==> config.mk <==
export PLATFORM = ihp-sg13g2
export DESIGN_NAME = bcd
export DESIGN_NICKNAME = d
export VERILOG_FILES = /design/src/rtl/bcd.sv
export SDC_FILE = /design/constraint.sdc
export NUM_CORES = 1
export LEC_CHECK = 0
export BUFFER_PORTS_ARGS = -buffer_cell sg13g2_buf_1
export CORE_AREA = 20 20 83 86
export DETAILED_ROUTE_END_ITERATION = 10
export DIE_AREA = 0 0 103 106
export GPL_ROUTABILITY_DRIVEN = 0
export PLACE_DENSITY = 0.43
export SLEW_MARGIN = 0
export SYNTH_ARGS = -nofsm -noshare
export SYNTH_HDL_FRONTEND = slang
export SYNTH_SLANG_ARGS = --single-unit
==> constraint.sdc <==
create_clock -name clk -period 0.8 [get_ports clk]
set_input_delay 0.08 -clock clk [delete_from_list [all_inputs] [get_ports clk]]
set_output_delay 0.08 -clock clk [all_outputs]
set_load 0.05 [all_outputs]
==> src/rtl/bcd.sv <==
// Single-digit BCD up-counter with synchronous load, wrap carry and a
// built-in seven-segment decoder (seg[0]=a ... seg[6]=g).
module bcd #(
  parameter bit SEG_ACTIVE_LOW = 1'b0
) (
  input  logic       clk,
  input  logic       rst_syn,
  input  logic       load_syn,
  input  logic [3:0] Din,
  output logic [3:0] q,
  output logic       carry,
  output logic [6:0] seg
);

  logic [6:0] seg_raw;

  // Load beats counting; out-of-range values (bad load or upset) collapse to 0
  always_ff @(posedge clk or negedge rst_syn) begin
    if (!rst_syn) begin
      q     <= 4'd0;
      carry <= 1'b0;
    end else if (load_syn) begin
      q     <= (Din > 4'd9) ? 4'd0 : Din;
      carry <= 1'b0;
    end else if (q == 4'd9) begin
      q     <= 4'd0;
      carry <= 1'b1;
    end else if (q > 4'd9) begin
      q     <= 4'd0;
      carry <= 1'b0;
    end else begin
      q     <= q + 4'd1;
      carry <= 1'b0;
    end
  end

  always_comb begin
    seg_raw = 7'h00;
    case (q)
      4'd0:    seg_raw = 7'h3F;
      4'd1:    seg_raw = 7'h06;
      4'd2:    seg_raw = 7'h5B;
      4'd3:    seg_raw = 7'h4F;
      4'd4:    seg_raw = 7'h66;
      4'd5:    seg_raw = 7'h6D;
      4'd6:    seg_raw = 7'h7D;
      4'd7:    seg_raw = 7'h07;
      4'd8:    seg_raw = 7'h7F;
      4'd9:    seg_raw = 7'h6F;
      default: seg_raw = 7'h00;
    endcase
  end

  assign seg = SEG_ACTIVE_LOW ? ~seg_raw : seg_raw;

endmodule

==> ihp-sg13g2_excerpts/config.mk <==
# From ihp-sg13g2/config.mk (excerpt)
# The design's config.mk overrides what is set with ?=.
export DONT_USE_CELLS += \
sg13g2_lgcp_1 \
sg13g2_sighold \
sg13g2_slgcp_1 \
sg13g2_dfrbp_2
export MIN_ROUTING_LAYER    ?= Metal2
export MAX_ROUTING_LAYER    ?= Metal5
==> ihp-sg13g2_excerpts/tech.lef <==
# From ihp-sg13g2/lef/sg13g2_tech.lef (excerpt)
LAYER Metal2
  TYPE ROUTING ;
  DIRECTION VERTICAL ;
  PITCH 0.48 ;
  WIDTH 0.20 ;
END Metal2
LAYER Metal3
  TYPE ROUTING ;
  DIRECTION HORIZONTAL ;
  PITCH 0.42 ;
  WIDTH 0.20 ;
END Metal3
LAYER Metal4
  TYPE ROUTING ;
  DIRECTION VERTICAL ;
  PITCH 0.48 ;
  WIDTH 0.20 ;
END Metal4
LAYER Metal5
  TYPE ROUTING ;
  DIRECTION HORIZONTAL ;
  PITCH 0.42 ;
  WIDTH 0.20 ;
END Metal5
# From ihp-sg13g2/lef/sg13g2_stdcell.lef (excerpt)
SITE CoreSite
  CLASS CORE ;
  SIZE 0.48 BY 3.78 ;
END CoreSite
==> ihp-sg13g2_excerpts/setRC.tcl <==
# From ihp-sg13g2/setRC.tcl (excerpt)
# kohm/um and pF/um, for estimates until the routed wires are extracted.
set_layer_rc -layer Metal2 -resistance 2.53519E-03 -capacitance 1.69121E-04
set_layer_rc -layer Metal3 -resistance 1.54329E-03 -capacitance 1.82832E-04
set_layer_rc -layer Metal4 -resistance 6.31424E-04 -capacitance 1.66454E-04
set_layer_rc -layer Metal5 -resistance 6.84051E-04 -capacitance 8.57431E-05
set_wire_rc -signal -resistance 2.07259E-03 -capacitance 1.73072E-04
set_wire_rc -clock -resistance 2.48603E-03 -capacitance 1.44812E-04
==> ihp-sg13g2_excerpts/cells.lib <==
/* An excerpt, not the whole library; the values are those that the flow read. It holds, for a
   selection of cell families, the type with the most instances after synthesis (run 1). It also
   covers part of the worst setup path after synthesis (run 1). Delay tables are given for some arcs
   of that path. The other tables are samples, cut to their first index points. Everything else is
   left out. */
/* ihp-sg13g2/lib/sg13g2_stdcell_typ_1p20V_25C.lib */
library (sg13g2_stdcell_typ_1p20V_25C) {
  delay_model : table_lookup;
  capacitive_load_unit (1,pf);
  leakage_power_unit : "1pW";
  time_unit : "1ns";
  voltage_unit : "1V";
  input_threshold_pct_fall : 50;
  input_threshold_pct_rise : 50;
  nom_temperature : 25;
  nom_voltage : 1.2;
  output_threshold_pct_fall : 50;
  output_threshold_pct_rise : 50;
  slew_lower_threshold_pct_fall : 20;
  slew_lower_threshold_pct_rise : 20;
  slew_upper_threshold_pct_fall : 80;
  slew_upper_threshold_pct_rise : 80;
  operating_conditions (sg13g2_stdcell_typ_1p20V_25C) {
    process : 1;
    temperature : 25;
    voltage : 1.2;
  }
  lu_table_template (TIMING_DELAY_7x7ds1) {
    variable_1 : input_net_transition;
    variable_2 : total_output_net_capacitance;
  }
  power_lut_template (passive_POWER_7x1ds1) {
    variable_1 : input_transition_time;
  }
  cell (sg13g2_a21o_1) {
    area : 12.7008;
    cell_leakage_power : 158.296;
    pin (X) {
      direction : "output";
      function : "((A1*A2)+B1)";
    }
    pin (A1) {
      direction : "input";
      capacitance : 0.00271758;
    }
    pin (A2) {
      direction : "input";
      capacitance : 0.00280734;
    }
    pin (B1) {
      direction : "input";
      capacitance : 0.00263163;
    }
  }
  cell (sg13g2_buf_8) {
    area : 23.5872;
    pin (X) {
      direction : "output";
      function : "A";
      timing () {
        related_pin : "A";
        timing_sense : positive_unate;
        timing_type : combinational;
        cell_rise (TIMING_DELAY_7x7ds1) {
          index_1 ("0.0186, 0.0966, 0.174, 0.3294, 0.6408, 1.263, 2.5074");
          index_2 ("0.001, 0.1872, 0.312, 0.5184, 0.864, 1.44, 2.4");
          values ( \
            "0.0558704, 0.128711, 0.172578, 0.244419, 0.365035, 0.565099, 0.898737", \
            "0.0936785, 0.167695, 0.211413, 0.283443, 0.403843, 0.604508, 0.938082", \
            "0.118276, 0.194256, 0.23788, 0.309986, 0.430223, 0.630608, 0.964049", \
            "0.153844, 0.234287, 0.277558, 0.348997, 0.468887, 0.668695, 1.00243", \
            "0.202884, 0.292883, 0.335451, 0.406911, 0.526009, 0.725633, 1.05896", \
            "0.269509, 0.377137, 0.419155, 0.489546, 0.608051, 0.806617, 1.13888", \
            "0.359444, 0.487487, 0.536873, 0.606497, 0.725066, 0.923544, 1.25452" \
          );
        }
      }
    }
    pin (A) {
      direction : "input";
      capacitance : 0.00856578;
    }
  }
  cell (sg13g2_dfrbpq_1) {
    area : 48.9888;
    cell_leakage_power : 510.516;
    pin (Q) {
      direction : "output";
      function : "IQ";
    }
    pin (CLK) {
      direction : "input";
      capacitance : 0.00276968;
      internal_power () {
        rise_power (passive_POWER_7x1ds1) {
          index_1 ("0.0186, 0.0966");
          values ( \
            "0.0110468, 0.0106605" \
          );
        }
      }
    }
    pin (D) {
      direction : "input";
      capacitance : 0.00141962;
    }
    pin (RESET_B) {
      direction : "input";
      capacitance : 0.00508666;
    }
    ff (IQ,IQN) {
      clear : "RESET_B'";
      clocked_on : "CLK";
      next_state : "D";
    }
  }
  cell (sg13g2_nand2_1) {
    area : 7.2576;
    cell_leakage_power : 81.2456;
    pin (Y) {
      direction : "output";
      function : "!(A*B)";
    }
    pin (A) {
      direction : "input";
      capacitance : 0.00288593;
    }
    pin (B) {
      direction : "input";
      capacitance : 0.00297812;
    }
  }
  cell (sg13g2_nor2_1) {
    area : 7.2576;
    cell_leakage_power : 82.9235;
    pin (Y) {
      direction : "output";
      function : "!(A+B)";
    }
    pin (A) {
      direction : "input";
      capacitance : 0.00304068;
    }
    pin (B) {
      direction : "input";
      capacitance : 0.00291906;
    }
  }
  cell (sg13g2_o21ai_1) {
    area : 9.072;
    cell_leakage_power : 126.64;
    pin (Y) {
      direction : "output";
      function : "!((A1+A2)*B1)";
      timing () {
        related_pin : "A1";
        timing_sense : negative_unate;
        timing_type : combinational;
        cell_fall (TIMING_DELAY_7x7ds1) {
          index_1 ("0.0186, 0.0966, 0.174, 0.3294, 0.6408, 1.263, 2.5074");
          index_2 ("0.001, 0.0234, 0.039, 0.0648, 0.108, 0.18, 0.3");
          values ( \
            "0.0463427, 0.141384, 0.206096, 0.312835, 0.491527, 0.788969, 1.28459", \
            "0.0732122, 0.176555, 0.241735, 0.348663, 0.527427, 0.824863, 1.32033", \
            "0.089886, 0.206298, 0.274053, 0.382101, 0.560917, 0.858647, 1.35448", \
            "0.11147, 0.254549, 0.329951, 0.444608, 0.626838, 0.925009, 1.42063", \
            "0.137592, 0.328458, 0.419869, 0.550991, 0.749079, 1.05726, 1.55546", \
            "0.166737, 0.433131, 0.552685, 0.716619, 0.949946, 1.29328, 1.81636", \
            "0.199399, 0.565233, 0.732938, 0.954609, 1.25187, 1.66783, 2.264" \
          );
        }
      }
    }
    pin (A1) {
      direction : "input";
      capacitance : 0.00337155;
    }
    pin (A2) {
      direction : "input";
      capacitance : 0.0033406;
    }
    pin (B1) {
      direction : "input";
      capacitance : 0.00320963;
    }
  }
}
Word level (Yosys, flattened, before mapping)
Memories as Yosys holds them, arrays and structs flattened. Cells that the tools add are included.

Flip-flop bits (word level): 5. ROM bits: 112. Bits of input ports: 7. Output and inout bits: 12. Memories: 1.

Memory list: (name not given) (words 16, width 7, read ports 1, clocked after memory_dff 0, write ports 0, line 39) `case (q)`.

Add/sub/neg operators: 1. $lt $le $gt $ge: 2. Eq/ne operators: 1. Multiplexer cells: 6.

Operators by type and width (number): 4-bit two-way mux (4); 4-bit greater-than comparator, second input constant (2); 4-bit by 1-bit adder with 4-bit output, second input constant (1); 4-bit equality test, second input constant (1); 1-bit two-way mux (2).

Logic depth before layout (Yosys ltp)
Gate-level depths: netlist (run 1).

Depth after elaboration: 4. Gate-level depth with buffers: 4.

Worst setup path before layout (run 1)
OpenSTA, ideal clock, no wires.

Path type: register to output. From: reg q[1]. To: out seg[0]. Arrival time: 1.108 ns. Data required time: 0.720 ns. Setup slack: -0.388 ns. Cell stages (with the launch flop): 4. Path buffers: 1. Cells stage by stage: dfrbpq_1 -> buf_8 -> o21ai_1 -> a221oi_1.

Word-level cells in the longest chain between the ends: 1.

Ends and longest elaborated chain: start: declaration (line 10) `output logic [3:0] q,`; start signal: assignment (line 23) `q <= (Din > 4'd9) ? 4'd0 : Din;`; start signal: assignment (line 32) `q <= q + 4'd1;`; memory read 16 x 7 bit; end: declaration (line 12) `output logic [6:0] seg`.

Every way passes these cells.

Final worst setup path (run 1)
Ends and elaborated chain as after synthesis.

Use of the excerpt's cells after synthesis (run 1)
Instances and area: o21ai_1 (number 8, total area 72.6 µm²); dfrbpq_1 (number 5, total area 244.9 µm²); nor2_1 (number 5, total area 36.3 µm²); a21o_1 (number 4, total area 50.8 µm²); nand2_1 (number 4, total area 29.0 µm²); buf_8 (number 3, total area 70.8 µm²); other types (14) (number 24, total area 241.2 µm²); all cells (number 53, total area 745.6 µm²).

Worst setup path after synthesis (run 1), arc by arc
OpenSTA, ideal clock, no wires.

Path type: register to output. Clock arrival at the launching flip-flop: 0.0000 ns.

Arc by arc: dfrbpq_1 (pins CLK -> Q, edges rise -> rise, input transition 0.0000 ns, fanout 4, load capacitance 0.0667 pF, cell delay 0.3330 ns, output arrival 0.3330 ns); buf_8 (pins A -> X, edges rise -> rise, input transition 0.2767 ns, fanout 10, load capacitance 0.0303 pF, cell delay 0.1542 ns, output arrival 0.4871 ns); o21ai_1 (pins A1 -> Y, edges rise -> fall, input transition 0.0401 ns, fanout 2, load capacitance 0.0059 pF, cell delay 0.0749 ns, output arrival 0.5620 ns); a221oi_1 (pins B1 -> Y, edges fall -> rise, input transition 0.0577 ns, fanout 1, load capacitance 0.0500 pF, cell delay 0.5460 ns, output arrival 1.1080 ns).

Arrival time: 1.1080 ns. Data required time: 0.7200 ns. Setup slack: -0.3880 ns.

==> results.md, run 1 <==
- For the final routed database, the setup TNS stands at -665 ps.
- Among all stages on the critical path, the largest delay is contributed by dfrbpq_2.
- The mean area per synthesized cell is 14.1 um2.
- The well-tap cell count is 0.
- The critical path is of the reg -> out type.
- The count of pins over their slew limit came to 0.
- The H-tree depth reported by CTS is 1.
- The via count is 503.
- The worst-case clock buffer depth is 2.
- For this design the ratio of total power to cell area is 994 mW/mm2.
- The setup check on the worst reg-to-reg path leaves a slack of -40 ps.
- The final number of hold-violating endpoints came to 0.
- The post-synthesis mux area share is 0%.
- The total overflow reported by the global router is 0.
- The area enclosed by the die boundary is 0.0109 mm2.
- The share of the clock period used by the worst path is 114%.
- Once detail routing completed, the nets flagged for antenna violations numbered 0.
- Pin placement for this block handled 19 I/O pins.
- In the routed layout, each cell is associated on average with a via count of 5.13.
- The post-synthesis register bit count is 5.
- The initial antenna violation count is 0.
- The clock net sink count is 5.
- The total of endpoints with negative setup slack in the final report is 8.
- The compound-gate portion of the synthesized area is 27.0%.
- The largest voltage drop on the vdd net is 2.94 mV.
- Entering global routing, the biggest net connects 9 pins.
- The length of routed Metal3 wiring is 831 um.
- The Yosys warning count is 1.
- The xor/xnor cell area share of the yosys netlist is 3.89%.
- The cell area that synthesis handed to floorplanning was 746 um2.
- For the worst setup path, the data arrival time is 830 ps.
- The floorplan has 16 rows.
- From bottom edge to top edge, the die measures 106 um.
- Counting distinct cell types in the post-synthesis netlist gives 20.
- The worst slew slack as a fraction of its limit is 91.4%.
- The analysis attributes to cell leakage a power of 165 nW.
- For this run, the slowest stage of the critical path takes 220 ps.
- The worst-skew pair later-pin latency is 150 ps.
- By area the synthesized netlist is led by dfrbpq_1 33%, o21ai_1 9.7%, buf_8 9.5%.
- The run finished, with violations left.
- After layout, the worst setup slack is -108 ps.
- Setup repair after global routing could not meet its margin everywhere.
- Max-cap violations in this run came to 0.
- For this run, the total global-route usage over all layers was measured as 2.59%.
- STA classifies the critical path endpoint as a primary output.
- The maximum clock frequency is 1100 MHz.
- In the routed design, unresolved DRC markers number 0.
- The first global-routing pass estimated 2950 um of wire.
- In this design, the largest share of critical-path delay is due to flip-flops.
- Port buffering added 18 buffers.
- Of all nets on the critical path, the largest fanout is 6.
- The detailed router's first-iteration violation count is 32.
- The sequential share of the synthesized area is 32.9%.
- Clock-pin slew was measured on the worst setup and hold paths at 40 ps.
- The routed wire length is 2040 um.
- The initial standard-cell utilization of the core is 19.8%.
- The total area inside the core boundary comes to 0.00377 mm2.
- The TritonCTS clock tree is built.
- In this run, placement finished with an instance count of 81.
- The first detailed-routing pass took 4 iterations.
- The synthesized net count is 60.
- After detailed routing, the average wire length per cell comes to 20.8 um.
- The max-fanout violation count is 0.
- The setup slack at placement is 34.2 ps.
- The non-filler instance count after layout is 98.
- STA classifies the critical path startpoint as a flip-flop.
- The amount of wire on Metal4 after detailed routing is 23 um.
- Across the whole layout, storage elements account for 252 um2.
- The fraction of final layout cells with drive strength greater than 1 is 38.8%.
- The time the final worst path needs with I/O delays and setup is 908 ps.
- The checks that failed: negative setup slack.
- The detailed-placement wirelength estimate is 1560 um.
- Walking the worst path, the cells encountered are or2_2 -> nor2_1 -> a221oi_1 -> buf_8.
- After the last flow step, the layout net total stands at 106.
- The type of the worst min-delay path is in -> reg.
- Summing the areas of all and, or, nand and nor instances in the mapped netlist gives 24.1% of the synthesized area.
- By area, the combinational part of the netlist is dominated by compound AO/OA/AOI/OAI gates.
- dfrbpq_1 takes more of the synthesized area than any other cell.
- Clock skew on the completed layout was measured at 6.00 ps.
- The clock tree root buffer cell is buf_2.
- The synthesis-to-finish area growth is 77.1%.
- The Metal2 wire length is 1190 um.
- The number of fill cells is 250.
- The via count of the first global-routing pass is 485.
- At the pin with the least slew margin, the transition time is 217 ps.
- The final antenna diode count is 0.
- The number of buffers inserted during clock tree synthesis is 3.
- Together, buffers and inverters on the worst path number 1.
- The cell count after synthesis is 53.
- The overall power of the completed layout is 1.31 mW.
- For the worst setup path, the data required time is 720 ps.
- The area share of the largest cell type after synthesis is 32.9%.
- In the final layout, the multi-input gates occupy 435 um2.
- The die is 103 um wide.
worst register-to-register path, stage delays in order, from the launching register on:
cell,delay (ps)
dfrbpq_2,210
buf_2,100
xnor2_1,110
buf_1,80
buf_1,70
nor3_2,70
a21o_1,90
cell usage after synthesis (all sizes together):
| library cell | number |
|---|---|
| inv | 2 |
| nor2 | 5 |
| buf | 4 |
| nand3 | 2 |
| xnor2 | 2 |
| and2 | 1 |
| dfrbpq | 5 |
| o21ai | 8 |
| a21o | 4 |
| a21oi | 3 |
| nor2b | 3 |
| nand3b | 1 |
| nand2 | 4 |
| a22oi | 2 |
| nand2b | 1 |
| or2 | 2 |
| nor3 | 2 |
| a221oi | 2 |
routing by layer:
| layer | share of wire [%] | vias up | track usage (%) |
|---|---|---|---|
| Metal1 | - | 282 | - |
| Metal2 | 58 | 215 | 7.40 |
| Metal3 | 41 | 6 | 3.55 |
| Metal4 | 1.1 | 0 | 0 |
| Metal5 | 0 | - | 0 |
stage by stage:
stage | cell area (um2) | utilization (%) | hold slack, ps
CTS | 1140 | 30.2 | 105
global route | 1320 | 35.0 | 116
finish | 1320 | 35.0 | 105
floorplan | 758 | - | 138
global placement | 1050 | 27.7 | 259
detailed placement | 1050 | 27.7 | 264
cell families (layout without fill, tap and decap cells):
kind of cell | Yosys count | count (layout)
compound gates | 19 | 19
buf+inv | 6 | 51
flops | 5 | 5
simple gates | 21 | 21
xor+xnor | 2 | 2
power breakdown:
| group | internal, mW | switching (mW) | total [mW] |
|---|---|---|---|
| sequential | 0.377 | 0.0249 | 0.402 |
| combinational | 0.378 | 0.387 | 0.765 |
| clock | 0.0774 | 0.0682 | 0.146 |
registers in the layout, summed over array words and instances (netlist names):
name   cells
q          4
carry      1
layout make-up:
class	instances	area share (%)
flip-flops and latches	5	19.1
inverters	2	1.10
clock buffers	3	2.06
multi-input cells	42	33.0
clock inverters	1	0.412
repair buffers	45	44.4
final timing paths:
kind | depth (start not counted) | to | start
max | 4 | seg[0] | q[1]
min | 3 | q[0] | Din[0]
max reg2reg | 6 | q[1] | q[1]
min reg2reg | 3 | carry | q[0]
max in group asynchronous | 1 | q[3] | rst_syn
min in group asynchronous | 1 | q[0] | rst_syn
cells in the final DEF (no fill, tap or decap), drive strengths merged:
cell / instances
a21o: 4
o21ai: 8
nand2: 4
a21oi: 3
or2: 2
nand3b: 1
xnor2: 2
nand3: 2
nor2b: 3
nor3: 2
dfrbpq: 5
inv: 3
a22oi: 2
nand2b: 1
buf: 48
nor2: 5
and2: 1
a221oi: 2
repair_timing:
action | 4_1_cts | 5_1_grt
setup endpoints to repair | 8 | 13
setup buffers | 5 | 9
hold buffers | 0 | 0
resized for setup | 7 | 19
pin swaps | 6 | 9
Note: power is estimated with default switching activity, not from simulation.
==> run 2: changes to the inputs <==
--- a/config.mk
+++ b/config.mk
@@ -10,7 +10,6 @@
 export DETAILED_ROUTE_END_ITERATION = 10
 export DIE_AREA = 0 0 103 106
 export GPL_ROUTABILITY_DRIVEN = 0
-export PLACE_DENSITY = 0.43
 export SLEW_MARGIN = 0
 export SYNTH_ARGS = -nofsm -noshare
 export SYNTH_HDL_FRONTEND = slang
==> run 2 against run 1 <==
  * The run still ends with negative setup slack unresolved
  * Routed wire length decreased by 0.39%
  * Flip-flop and latch count did not move
  * Sequential share of layout area up 2.6 points
  * Non-clock buffer count shrank 9
  * Critical path type unchanged
  * Critical endpoint is now seg[3]
  * Highest routed layer unchanged
==> results.md, run 2 (synthesis gave the netlist of run 1 again) <==
- The number of routed nets with antenna violations is 0 (unchanged).
- The largest voltage drop on the vdd net is 7.48 mV (was 2.94 mV).
- The routed length per instance is 22.9 um (was 20.8 um).
- The number of buffers added on ports is 18 (unchanged).
- The type of the worst min-delay path is in -> reg (unchanged).
- The setup slack at placement is 29.0 ps (was 34.2 ps).
- The total leakage power is 171 nW (was 165 nW).
- The clock net sink count is 5 (unchanged).
- Registers with the most flip-flops: q x4, carry x1 (unchanged).
- The initial antenna violation count is 0 (unchanged).
- The kind of critical path is reg -> out (unchanged).
- The total of endpoints with negative setup slack in the final report was 7 (was 8).
- The max-fanout violation count is 0 (unchanged).
- Status: finished, violations left (unchanged).
- Cells along the critical path: o21ai_1 -> a221oi_1 -> buf_8 (was or2_2 -> nor2_1 -> a221oi_1 -> buf_8).
- The via count came to 499 (was 503).
- The initial standard-cell utilization of the core was 19.8% (unchanged).
- The number of buffers inserted during clock tree synthesis is 3 (unchanged).
- The count of pins over their slew limit was 0 (unchanged).
- The share of the clock period used by the worst path came to 116% (was 114%).
- The final core utilization came to 30.8% (was 35.0%).
- The cell row count is 16 (unchanged).
- The time the final worst path needs with I/O delays and setup is 926 ps (was 908 ps).
- The type of origin of the critical path is a flip-flop (unchanged).
- The final number of hold-violating endpoints is 0 (unchanged).
- The clock-pin slew of the registers on the worst-case setup and hold paths is 40 ps (about the same).
- The power per unit of standard cell area came to 1050 mW/mm2 (was 994 mW/mm2).
- The total overflow reported by the global router was 0 (unchanged).
- The layout net count came to 97 (was 106).
- The number of max-cap violations is 0 (unchanged).
- The maximum clock frequency is 1080 MHz (was 1100 MHz).
- The via count of the first global-routing pass is 469 (was 485).
- The clock tree root buffer cell is buf_2 (unchanged).
- The overall fraction of global-route tracks in use is 2.65% (was 2.59%).
- The area inside the core boundary came to 0.00377 mm2 (unchanged).
- The routed via count divided by cell count is 5.61 (was 5.13).
- The length of routed Metal3 wiring came to 707 um (was 831 um).
- The H-tree depth reported by CTS is 1 (unchanged).
- The synthesis-to-finish area growth is 56.0% (was 77.1%).
- The worst-skew pair later-pin latency is 140 ps (was 150 ps).
- The fraction of final layout cells with drive strength greater than 1 is 30.3% (was 38.8%).
- Violated checks: negative setup slack (unchanged).
- The routed wire length came to 2030 um (was 2040 um).
- The cell type of the slowest stage on the worst timing path is dfrbpq_2 (unchanged).
- The worst-margin pin slew is 238 ps (was 217 ps).
- The post-layout worst setup margin is -126 ps (was -108 ps).
- The number of optimization iterations in the first detailed-route pass came to 4 (unchanged).
- The well-tap cell count was 0 (unchanged).
- The category of the worst setup path capture point was a primary output (unchanged).
- The delay contributed by the slowest stage of the critical path is 220 ps (about the same).
- The area enclosed by the die boundary is 0.0109 mm2 (unchanged).
- The y dimension of the die was 106 um (unchanged).
- The amount of wire on Metal4 after detailed routing is 89 um (was 23 um).
- The worst slew slack as a fraction of its limit is 90.5% (was 91.4%).
- The TritonCTS clock tree is built (unchanged).
- The required time of the critical path came to 720 ps (about the same).
- The number of design rule violations left after detail routing is 0 (unchanged).
- The count of boundary I/O pins is 19 (unchanged).
- The most flop-heavy register is q (unchanged).
- The data arrival time of the critical path is 850 ps (was 830 ps).
- The worst-case clock buffer depth was 2 (unchanged).
- Most used cells in the layout excluding fill and tap cells: 23 x buf_1, 10 x buf_8, 8 x o21ai_1, 6 x buf_2 (was 22 x buf_1, 15 x buf_8, 11 x buf_2, 8 x o21ai_1).
- The final antenna diode count is 0 (unchanged).
- The flip-flop count of the largest register after layout came to 4 (unchanged).
- The first-pass GRT wire length was 3050 um (was 2950 um).
- The detailed-placement wirelength estimate is 1500 um (was 1560 um).
- Setup repair after global routing missed its margin: yes (unchanged).
- The top fanout value on the critical path is 7 (was 6).
- The detailed router's first-iteration violation count was 56 (was 32).
- The largest net degree at the start of global routing is 9 (unchanged).
- The most common cell after layout, fill and taps aside is buf_1 (unchanged).
- The chip width is 103 um (unchanged).
- The Metal2 wire length is 1240 um (was 1190 um).
- The worst-case clock skew is 1.34 ps (was 6.00 ps).
## run 2: final cells by class
class | instances | area (um2)
flip-flops and latches | 5 | 252
fillers | 265 | 2610
clock inverters | 1 | 5.44
clock buffers | 3 | 27.2
repair buffers | 36 | 430
multi-input cells | 42 | 435
inverters | 2 | 12.7
## run 2: power breakdown
part,total (mW),internal [mW],switching (mW)
Combinational,0.683,0.309,0.374
Clock,0.136,0.0771,0.0588
Sequential,0.403,0.378,0.0247
## run 2: final timing paths
check,start,endpoint,slack (ps),depth (start not counted)
worst max register to register,q[3],q[3],10,5
worst max-delay path,q[1],seg[3],-130,3
max in group asynchronous,rst_syn,carry,580,1
min in group asynchronous,rst_syn,q[1],200,1
worst min-delay path,Din[0],q[0],110,3
worst min register to register,q[2],carry,420,2
## run 2: critical path, delay by kind of cell (launching register included)
kind / cells / cell delay, ps
buf+inv: 1 / 150
compound gates: 2 / 340
flops: 1 / 220
## run 2: per-layer routing
layer	GRT usage, %	part of all wire (%)
Metal4	0	4.4
Metal5	0	0
Metal2	7.95	61
Metal3	3.36	35
## run 2: metrics by stage
stage | instance area [um2] | std cells | TNS [ps] | total power, mW | hold WS [ps]
after floorplan | 758 | 53 | -875 | 0.783 | 138
after global placement | 1000 | 75 | 0 | 1.02 | 254
after detailed placement | 1000 | 75 | 0 | 1.03 | 260
after CTS | 1140 | 88 | -630 | 1.22 | 108
after global routing | 1160 | 89 | -1190 | 1.29 | 109
final | 1160 | 89 | -624 | 1.22 | 111
## run 2: repair_timing
action                                  CTS  global route
hold buffers                              0             0
endpoints found under the setup margin    7            11
resized for setup                         7             3
setup buffers                             9             1
pin swaps                                 5             1
==> run 3: changes to the inputs <==
--- a/config.mk
+++ b/config.mk
@@ -10,6 +10,7 @@
 export DETAILED_ROUTE_END_ITERATION = 10
 export DIE_AREA = 0 0 103 106
 export GPL_ROUTABILITY_DRIVEN = 0
+export REMOVE_ABC_BUFFERS = 1
 export SLEW_MARGIN = 0
 export SYNTH_ARGS = -nofsm -noshare
 export SYNTH_HDL_FRONTEND = slang
==> run 3 against run 2 <==
  * The run still ends with negative setup slack unresolved
  * Cell count decreased by 2.2%
  * Routed wire length decreased by 4.7%
  * Combinational power increased by 2%
  * Sequential share of layout area increased by 0.34 points
  * Critical path type unchanged
==> results.md, run 3 (synthesis gave the netlist of run 1 again) <==
- Status: finished, violations left (unchanged).
- Violated checks: negative setup slack (unchanged).
- The number of max-cap violations was 0 (unchanged).
- The via count of the first global-routing pass came to 482 (was 469).
- The type of the worst min-delay path is in -> reg (unchanged).
- The chip width is 103 um (unchanged).
- The routed length per instance is 22.3 um (was 22.9 um).
- The via count is 467 (was 499).
- The top fanout value on the critical path is 8 (was 7).
- The number of routed nets with antenna violations was 0 (unchanged).
- The cell row count is 16 (unchanged).
- The number of optimization iterations in the first detailed-route pass is 4 (unchanged).
- The clock-pin slew of the registers on the worst-case setup and hold paths was 30 ps (was 40 ps).
- The clock tree root buffer cell is buf_2 (unchanged).
- The y dimension of the die is 106 um (unchanged).
- The number of buffer and inverter stages on the critical path is 2 (was 1).
- Registers with the most flip-flops: q x4, carry x1 (unchanged).
- The detailed router's first-iteration violation count is 26 (was 56).
- The most common cell after layout, fill and taps aside is buf_1 (unchanged).
- The worst-skew pair later-pin latency is 140 ps (about the same).
- The total leakage power was 170 nW (was 171 nW).
- The max-fanout violation count is 0 (unchanged).
- The overall power of the completed layout is 1.24 mW (was 1.22 mW).
- The synthesis-to-finish area growth is 53.5% (was 56.0%).
- The kind of critical path was reg -> out (unchanged).
- The largest voltage drop on the vdd net is 4.11 mV (was 7.48 mV).
- The total of endpoints with negative setup slack in the final report is 8 (was 7).
- The final core utilization came to 30.3% (was 30.8%).
- Cells along the critical path: buf_4 -> nand2_1 -> nand2_1 -> a21oi_1 -> buf_8 (was o21ai_1 -> a221oi_1 -> buf_8).
- The worst-case clock skew is 1.50 ps (was 1.34 ps).
- The well-tap cell count is 0 (unchanged).
- The time the final worst path needs with I/O delays and setup came to 913 ps (was 926 ps).
- Most used cells in the layout excluding fill and tap cells: 20 x buf_1, 9 x buf_8, 8 x o21ai_1, 6 x buf_2 (was 23 x buf_1, 10 x buf_8, 8 x o21ai_1, 6 x buf_2).
- The fraction of final layout cells with drive strength greater than 1 came to 32.2% (was 30.3%).
- The routed wire length was 1940 um (was 2030 um).
- The number of buffers added on ports is 18 (unchanged).
- The kind of cell adding the most delay to the critical path was buffers and inverters (was compound AO/OA/AOI/OAI gates).
- The TritonCTS clock tree is built (unchanged).
- The count of pins over their slew limit is 0 (unchanged).
- The detailed-placement wirelength estimate is 1500 um (about the same).
- The category of the worst setup path capture point is a primary output (unchanged).
- The data arrival time of the critical path is 830 ps (was 850 ps).
- The initial standard-cell utilization of the core came to 19.8% (unchanged).
- The largest net degree at the start of global routing is 9 (unchanged).
- The cell type of the slowest stage on the worst timing path is dfrbpq_2 (unchanged).
- The area enclosed by the die boundary is 0.0109 mm2 (unchanged).
- The delay contributed by the slowest stage of the critical path was 220 ps (about the same).
- The number of fill cells came to 268 (was 265).
- The required time of the critical path is 720 ps (about the same).
- The first-pass GRT wire length is 3020 um (was 3050 um).
- The number of buffers inserted during clock tree synthesis is 3 (unchanged).
- The number of cells after detailed placement came to 76 (was 75).
- The worst-margin pin slew came to 245 ps (was 238 ps).
- Setup repair after global routing missed its margin: yes (unchanged).
- The share of the clock period used by the worst path is 114% (was 116%).
- The cell area after layout is 0.00114 mm2 (was 0.00116 mm2).
- The worst slew slack as a fraction of its limit was 90.2% (was 90.5%).
- The H-tree depth reported by CTS was 1 (unchanged).
- The routed via count divided by cell count is 5.37 (was 5.61).
- The clock net sink count is 5 (unchanged).
- The area inside the core boundary is 0.00377 mm2 (unchanged).
- The count of boundary I/O pins is 19 (unchanged).
- The reg2reg setup slack is -70 ps (was 10 ps).
- The most common cell type on the critical path is nand2_1.
- The non-filler instance count after layout was 87 (was 89).
- The flip-flop count of the largest register after layout is 4 (unchanged).
- The final number of hold-violating endpoints was 0 (unchanged).
- The total overflow reported by the global router came to 0 (unchanged).
- The overall fraction of global-route tracks in use is 2.58% (was 2.65%).
- The layout net count is 95 (was 97).
- The initial antenna violation count is 0 (unchanged).
- The total cell area at the placement stage is 982 um2 (was 0.00100 mm2).
- The post-layout worst setup margin is -113 ps (was -126 ps).
- The maximum clock frequency is 1090 MHz (was 1080 MHz).
- The type of origin of the critical path was a flip-flop (unchanged).
- The power per unit of standard cell area is 1080 mW/mm2 (was 1050 mW/mm2).
- The number of design rule violations left after detail routing was 0 (unchanged).
- The worst-case clock buffer depth came to 2 (unchanged).
- The final antenna diode count was 0 (unchanged).
- The setup slack at placement is 3.04 ps (was 29.0 ps).
- The most flop-heavy register is q (unchanged).
run 3: worst reg2reg max path, stage delays in order (launching register included):
cell and delay, ps:
dfrbpq_2 220, buf_4 130, xnor2_1 80, buf_1 80
buf_1 60, nor3_1 90, a21o_1 100
run 3: metrics by stage:
step | hold WS, ps | TNS [ps]
floorplan | 139 | -2050
global placement | 257 | 0
detailed placement | 253 | 0
CTS | 105 | -636
global route | 116 | -1210
finish | 106 | -684
run 3: area by class of cell:
class | count | area (um2) | area share [%]
multi-input combinational | 42 | 430 | 37.6
timing repair buffer | 34 | 414 | 36.1
sequential | 5 | 252 | 22.0
clock buffer | 3 | 27.2 | 2.38
inverter | 2 | 16.3 | 1.43
clock inverter | 1 | 5.44 | 0.475
run 3: timing repair:
action / in CTS / in global routing
endpoints found under the setup margin: 9 / 12
setup buffers: 7 / 1
hold buffers: 0 / 0
resized for setup: 15 / 5
pin swaps: 9 / 7
endpoints found under the hold margin: 0 / 0
run 3: metal layers:
layer,GRT usage (%),vias to the layer above,wire length [um]
Metal1,-,255,-
Metal2,7.63,210,1200
Metal3,3.36,2,729
Metal4,0,0,12
Metal5,0,-,0
run 3: final timing paths:
kind	start	end	cells after the start
max	q[0]	seg[6]	5
min	Din[0]	q[0]	3
max reg2reg	q[0]	q[1]	6
min reg2reg	q[0]	carry	3
max in group asynchronous	rst_syn	q[3]	1
min in group asynchronous	rst_syn	q[1]	1
run 3: power breakdown:
group          internal, mW  switching (mW)  total (mW)
clock                0.0771          0.0598       0.137
sequential            0.378          0.0270       0.405
combinational         0.317           0.380       0.697
